$ cat src/rtl/fire_pkg.sv
// Shared definitions for the fire-layer squeeze/expand datapath.
package fire_pkg;

    // Fixed-point word width used across all fire layers.
    localparam int WIDTH = 16;

    // Squeeze output channels and output feature-map side, per fire.
    localparam int FIRE8_DSP_NO = 112;
    localparam int FIRE8_WOUT   = 8;
    localparam int FIRE9_DSP_NO = 112;
    localparam int FIRE9_WOUT   = 8;

    typedef logic signed [WIDTH-1:0] word_t;

    // Writer sequencing: wait for a pixel, stream its channels, acknowledge.
    typedef enum logic [1:0] {
        IDLE  = 2'd0,
        DRAIN = 2'd1,
        ACK   = 2'd2
    } wr_state_t;

endpackage

$ cat src/rtl/squeeze_ofm_writer_relu.sv
// Combinational ReLU on one signed fixed-point word.
module relu_word #(
    parameter int W = 16
) (
    input  logic [W-1:0] x_i,
    output logic [W-1:0] y_o
);

    // Negative values clamp to zero; everything else passes untouched.
    assign y_o = x_i[W-1] ? '0 : x_i;

endmodule

$ cat src/rtl/squeeze_ofm_writer.sv
// Captures one pixel of squeeze results, applies ReLU and writes the
// channels one per cycle into the expand-layer feature-map RAM
// (channel-major layout), then acknowledges the squeeze engine.
module squeeze_ofm_writer #(
    parameter int WIDTH  = fire_pkg::WIDTH,
    parameter int DSP_NO = fire_pkg::FIRE8_DSP_NO,
    parameter int WOUT   = fire_pkg::FIRE8_WOUT,
    parameter int ADDR_W = $clog2(DSP_NO * WOUT * WOUT)
) (
    input  logic                    clk,
    input  logic                    rst,
    input  logic                    sample_i,
    input  logic                    finish_i,
    input  logic [DSP_NO*WIDTH-1:0] ofm_i,
    output logic                    ram_we_o,
    output logic [ADDR_W-1:0]       ram_addr_o,
    output logic [WIDTH-1:0]        ram_data_o,
    output logic                    ram_feedback_o,
    output logic                    busy_o,
    output logic                    done_o,
    output logic                    overrun_o
);

    import fire_pkg::*;

    localparam int PIX_N = WOUT * WOUT;
    localparam int CH_W  = (DSP_NO > 1) ? $clog2(DSP_NO) : 1;
    localparam int PIX_W = (PIX_N > 1) ? $clog2(PIX_N) : 1;
    localparam logic [CH_W-1:0]  CH_LAST  = CH_W'(DSP_NO - 1);
    localparam logic [PIX_W-1:0] PIX_LAST = PIX_W'(PIX_N - 1);

    wr_state_t        state_q, state_d;
    logic [CH_W-1:0]  ch_q, ch_d;
    logic [PIX_W-1:0] pix_q, pix_d;
    logic             fin_pend_q, fin_pend_d;
    logic             done_q, done_d;
    logic             overrun_q, overrun_d;

    logic [WIDTH-1:0] buf_q [DSP_NO];
    logic [WIDTH-1:0] cur_word;
    logic [WIDTH-1:0] relu_out;

    // Capture buffer: only a sample accepted in IDLE loads it, so a dropped
    // sample can never corrupt a pixel that is still draining.
    always_ff @(posedge clk) begin
        if (state_q == IDLE && sample_i) begin
            for (int i = 0; i < DSP_NO; i++) begin
                buf_q[i] <= ofm_i[i*WIDTH +: WIDTH];
            end
        end
    end

    assign cur_word = buf_q[ch_q];

    relu_word #(.W(WIDTH)) u_relu (
        .x_i (cur_word),
        .y_o (relu_out)
    );

    // State register.
    always_ff @(posedge clk or posedge rst) begin
        if (rst) begin
            state_q <= IDLE;
        end else begin
            state_q <= state_d;
        end
    end

    // Next-state logic.
    always_comb begin
        state_d = state_q;
        case (state_q)
            IDLE:    if (sample_i) state_d = DRAIN;
            DRAIN:   if (ch_q == CH_LAST) state_d = ACK;
            ACK:     state_d = IDLE;
            default: state_d = IDLE;
        endcase
    end

    // Counters and flags: channel/pixel position, pending finish, done pulse.
    always_comb begin
        ch_d       = ch_q;
        pix_d      = pix_q;
        fin_pend_d = fin_pend_q;
        done_d     = 1'b0;
        overrun_d  = overrun_q | (sample_i && state_q != IDLE);
        case (state_q)
            IDLE: begin
                ch_d = '0;
                if (finish_i) begin
                    if (sample_i) begin
                        // A pixel is starting; finish after it is stored.
                        fin_pend_d = 1'b1;
                    end else begin
                        done_d = 1'b1;
                        pix_d  = '0;
                    end
                end
            end
            DRAIN: begin
                ch_d = (ch_q == CH_LAST) ? '0 : ch_q + CH_W'(1);
                if (finish_i) fin_pend_d = 1'b1;
            end
            ACK: begin
                ch_d = '0;
                if (fin_pend_q || finish_i) begin
                    // done lands the cycle after feedback, never with it.
                    done_d     = 1'b1;
                    pix_d      = '0;
                    fin_pend_d = 1'b0;
                end else begin
                    pix_d = (pix_q == PIX_LAST) ? '0 : pix_q + PIX_W'(1);
                end
            end
            default: ;
        endcase
    end

    // Counter and flag registers.
    always_ff @(posedge clk or posedge rst) begin
        if (rst) begin
            ch_q       <= '0;
            pix_q      <= '0;
            fin_pend_q <= 1'b0;
            done_q     <= 1'b0;
            overrun_q  <= 1'b0;
        end else begin
            ch_q       <= ch_d;
            pix_q      <= pix_d;
            fin_pend_q <= fin_pend_d;
            done_q     <= done_d;
            overrun_q  <= overrun_d;
        end
    end

    // Outputs decode straight from state so a reset silences the RAM port
    // in the same instant; address/data are zeroed outside DRAIN.
    always_comb begin
        ram_we_o       = 1'b0;
        ram_addr_o     = '0;
        ram_data_o     = '0;
        ram_feedback_o = 1'b0;
        busy_o         = (state_q != IDLE);
        done_o         = done_q;
        overrun_o      = overrun_q;
        case (state_q)
            DRAIN: begin
                ram_we_o   = 1'b1;
                ram_addr_o = ADDR_W'(int'(ch_q) * PIX_N + int'(pix_q));
                ram_data_o = relu_out;
            end
            ACK:     ram_feedback_o = 1'b1;
            default: ;
        endcase
    end

endmodule

$ cat config.mk
export PLATFORM = asap7
export DESIGN_NAME = squeeze_ofm_writer
export DESIGN_NICKNAME = d
export VERILOG_FILES = /design/src/rtl/fire_pkg.sv /design/src/rtl/squeeze_ofm_writer_relu.sv /design/src/rtl/squeeze_ofm_writer.sv
export SDC_FILE = /design/constraint.sdc
export NUM_CORES = 2
export LEC_CHECK = 0
export CAP_MARGIN = 20
export CORE_AREA = 1 1 62.2 62.4
export CORNER = BC
export CTS_CLUSTER_DIAMETER = 10
export DETAILED_ROUTE_END_ITERATION = 10
export DIE_AREA = 0 0 63.2 63.4
export DONT_BUFFER_PORTS = 1
export REMOVE_ABC_BUFFERS = 1
export SYNTH_ARGS = -nofsm -noshare
export SYNTH_HDL_FRONTEND = slang
export SYNTH_HIERARCHICAL = 1
export SYNTH_MINIMUM_KEEP_SIZE = 0
export SYNTH_SLANG_ARGS = --single-unit
$ cat constraint.sdc
# times in ps, capacitances in fF
create_clock -name clk -period 380 [get_ports clk]
set_input_delay 0 -clock clk [delete_from_list [all_inputs] [get_ports clk]]
set_output_delay 0 -clock clk [all_outputs]
set_load 2 [all_outputs]
==> results.md <==
- Status: complete, but fails checks
- Failing checks: hold timing, setup timing
- Seq pwr share: 46.2%
- Total CTS buffers: 110
- DR WL M3: roughly 22,000 microns
- Total wire length: 46,040 microns
- CTS tree: done
- CP max-delay cell: DFFASRHQNx1
- Most frequent CP cell: BUFx12f
- Fillers: 16,320
- Seq/Total Area, Yosys: 44.42%
- Initial core utilization: 31.81%
- Clock Latency Late Sink: 99 ps
- Simple logic cell fraction of the synthesized area: between 20% and 30%
- Proportion of layout cells with a drive suffix above 1: 49.34%
- Vias in the first global route: 85,250
- Overall Power: 15.42 mW
- Largest net degree at the start of global routing: 95
- Critical Path AT: 487 ps
- CTS sink count: 1,810
- Worst setup EP type: output pin
- Yosys warning count: 49
- Clock Skew: 11.52 ps
- Xor/xnor share of the synthesized area: 0.05383%
- Worst Path Max Fanout: 6
- Die Span X: 63.20 microns
- Crit start category: flop
- Final #Nets: 15,320
- Max-cap violations: 0
- Main synth FF type: DFFHQNx1
- Max stage delay on crit path: between 40 and 50 ps
- Tmin final: 486.6 ps
- Die ar.: between 0.004 and 0.005 sq mm
- Post-synthesis adder-cell area fraction: 0%
- WHS Endpoint: buf_q[43][8]
- Via count: 108,400
- Drt drc: 0
- Crit path max-delay family: buffers and inverters
- H-tree depth: 3
- Routability cong.: 0.6345
- Crit path cell chain: BUFx6f > INVx6 > BUFx6f > BUFx12f > BUFx12f > BUFx12f > BUFx12f > AO21x1 > AO22x1 > OR4x1 > OA211x2 > AOI211x1 > OR4x1 > AND2x4 > AND3x4
- Final period util: 128.1%
- CTS max path bufs: 4
- Placed insts: 9,662
- Worst IR drop on VDD: 6.319 mV
- Total track usage: 12.31%
- #FFs+latches synth: around 1,800
- WS Path Type: flop to output pin
- Reg2Reg Setup Slack: -16 ps
- Hold path depth: 2
- Final-report max-slew violation count: 0
- Dpl hpwl: 32,980 microns
- Post-synthesis area per instance: 0.1268 sq um
- First-pass GRT wire length: 58,530 microns
- Fin. Hold Viols: 1,819
- CTS Root Cell: BUFx16f
- Relative slew slack: roughly 16%
- R2R cell count: 6
- Clock transition at the registers of the reported paths: about 17 ps
- Setup-failing EPs final: 22
- FMAX: 2055 MHz
- Die Y: 63.40 microns
- Synth Instances: ~9,400
- 1st-iter DRT viols: around 2,900
- WL per Instance: around 3.2 microns
- I/O Pins: about 1,800
- M4 routed WL: 6824 microns
- Complex-gate fraction of the synthesized area: roughly a quarter
- Min-delay src: ofm_i[696]
- Core Area: around 0.0037 sq mm
- WP buf/inv: 7
- Antenna viol nets, final: 0
- Vias per cell: 7.582
- GRT Residual Overflow: 0
- Final Core Density: 42.50%
- Pwr per Cell Area: approximately 9700 mW/mm^2
- N_diodes: 0
- RR Endpoint: buf_q[102][9]
- FF-to-FF Start: state_q[0]
- Pre-CTS WS: -13.26 ps
- Worst Hold Class: input port to flop
- Mapped Area: 0.001192 sq mm
- RSZ-0062 raised after global routing: true
- Sw Ratio: 21.13%
- Hold slack: -84.73 ps
- Combinational power share: about 4.6%
- Distinct cells, synth: 36
- Net Sw Power: 3.258 mW
- Clock group share of total power: 49.2%
- Tightest Pin Transition: 268.9 ps
- Final worst setup slack: -106.6 ps
- Final Non-Filler Cells: 14,290
- I/O Buffers: 0
- DRT M2 WL: 14,990 microns
- Internal: 12.16 mW
- Largest family of logic cells by synthesized area: compound AO/OA/AOI/OAI gates
- Cell row count: approximately 230
- Fraction of registers with async set or reset after synthesis: 0.9945%
- Area growth from synthesis to layout: 33.62%
- Pre-Repair DR Iteration Count: 5
- Worst Path Required: 380 ps
- LEAKAGE: 1229 nW
through the flow:
stage	area, sq um	TNS, ps
6_report	1592	-1464
5_1_grt	1592	-1828
4_1_cts	1414	-1501
3_5_place_dp	1191	-60.25
3_3_place_gp	1191	-73.91
2_1_floorplan	1134	-
worst max path at each step:
stage                       start        endpoint  slack (ps)  cells past startpoint
after floorplan           ch_q[0]  ram_data_o[13]       -7722                     10
after global placement    ch_q[1]   ram_data_o[1]         -14                     13
after detailed placement  ch_q[1]   ram_data_o[1]         -13                     13
after CTS                 ch_q[1]   ram_data_o[3]        -108                     13
after global routing      ch_q[0]   ram_data_o[8]        -127                     15
final                     ch_q[0]   ram_data_o[8]        -107                     15
worst reg2reg max path: cells and delay by family, from the launching register on:
family          cells  stage delay [ps]
compound gates      1               12
buf+inv             3              240
flops               1               73
simple gates        2               60
cell usage after synthesis, types with 3 or more instances:
cell | n | area share (%)
AO33x2 | 3 | 0.037
NOR2x1 | 1307 | 9.6
OR2x2 | 108 | 0.79
AND2x2 | 811 | 6.0
INVx1 | 569 | 2.1
BUFx6f | 8 | 0.098
OR4x1 | 80 | 0.69
OA21x2 | 76 | 0.65
OR3x1 | 170 | 1.2
OA211x2 | 693 | 6.8
AND2x4 | 11 | 0.13
OAI21x1 | 35 | 0.34
BUFx12f | 3 | 0.066
AND3x1 | 52 | 0.38
AOI211x1 | 39 | 0.57
AOI21x1 | 29 | 0.28
AO221x1 | 16 | 0.20
BUFx2 | 704 | 4.3
AO21x1 | 2231 | 16
AO32x1 | 17 | 0.17
OA33x2 | 6 | 0.073
DFFASRHQNx1 | 18 | 0.57
NAND2x1 | 505 | 3.7
XNOR2x2 | 4 | 0.054
DFFHQNx1 | 1792 | 44
BUFx3 | 51 | 0.37
AO22x1 | 44 | 0.48
BUFx4f | 7 | 0.069
flip-flops by register name, indices dropped and copies added (netlist names):
signal      flops
buf_q        1792
ch_q            7
done_o          1
fin_pend_q      1
overrun_o       1
pix_q           6
state_q         2
cell families after synthesis:
family	count (synthesis)
XOR/XNOR	4
other	2
buffers and inverters	1345
AND/OR/NAND/NOR	3046
AO/OA/AOI/OAI	3190
flip-flops	1810
layout make-up:
cell class | count | area, sq um | share of cell area, %
repair buffers | 4774 | 369.9 | 23.23
tie cells | 19 | 0.8311 | 0.05219
inverters | 571 | 25.25 | 1.586
well taps | 683 | 19.92 | 1.251
clock inverters | 44 | 10.45 | 0.6565
clock buffers | 153 | 55.94 | 3.513
multi-input cells | 6240 | 580.7 | 36.47
flip-flops and latches | 1810 | 529.4 | 33.24
layer usage:
metal	vias up	part of all wire, %	global-route usage, %
M3	9705	47	23.57
M5	36	5.8	4.908
M6	24	0.011	0
M1	39610	-	-
M2	57240	33	26.30
M4	1764	15	5.831
M7	-	0.052	0.03959
power by group through the flow:
stage / clock network (mW) / registers [mW] / logic, mW
global placement: 0 / 7.38 / 0.00575
global route: 7.78 / 7.11 / 0.728
floorplan: 0 / 7.38 / 0.00522
finish: 7.58 / 7.12 / 0.713
CTS: 7.58 / 7.13 / 0.325
detailed placement: 0 / 7.38 / 0.00579
what timing repair did:
action,4_1_cts,5_1_grt
pin swaps,38,35
gates resized for setup,142,43
setup endpoints to repair,15,15
hold endpoints to repair,1820,1820
cloned,16,7
hold buffers,1984,2383
setup buffers,32,17
placed cells by master, fill, tap and decap left out, types with 14 or more instances in the layout:
| cell | n |
|---|---|
| AND2x2 | 805 |
| AND2x4 | 17 |
| AND3x1 | 35 |
| AO21x1 | 2230 |
| AO221x1 | 16 |
| AO22x1 | 43 |
| AO32x1 | 14 |
| AOI211x1 | 39 |
| AOI21x1 | 29 |
| BUFx12f | 41 |
| BUFx2 | 4378 |
| BUFx24 | 112 |
| BUFx3 | 204 |
| BUFx4 | 14 |
| BUFx4f | 28 |
| BUFx6f | 129 |
| DFFASRHQNx1 | 18 |
| DFFHQNx1 | 1792 |
| INVx1 | 565 |
| NAND2x1 | 503 |
| NOR2x1 | 1307 |
| OA211x2 | 693 |
| OA21x2 | 76 |
| OAI21x1 | 35 |
| OR2x2 | 108 |
| OR3x1 | 168 |
| OR4x1 | 80 |
| TIEHIx1 | 18 |
Power figures use the tool's default switching activity.
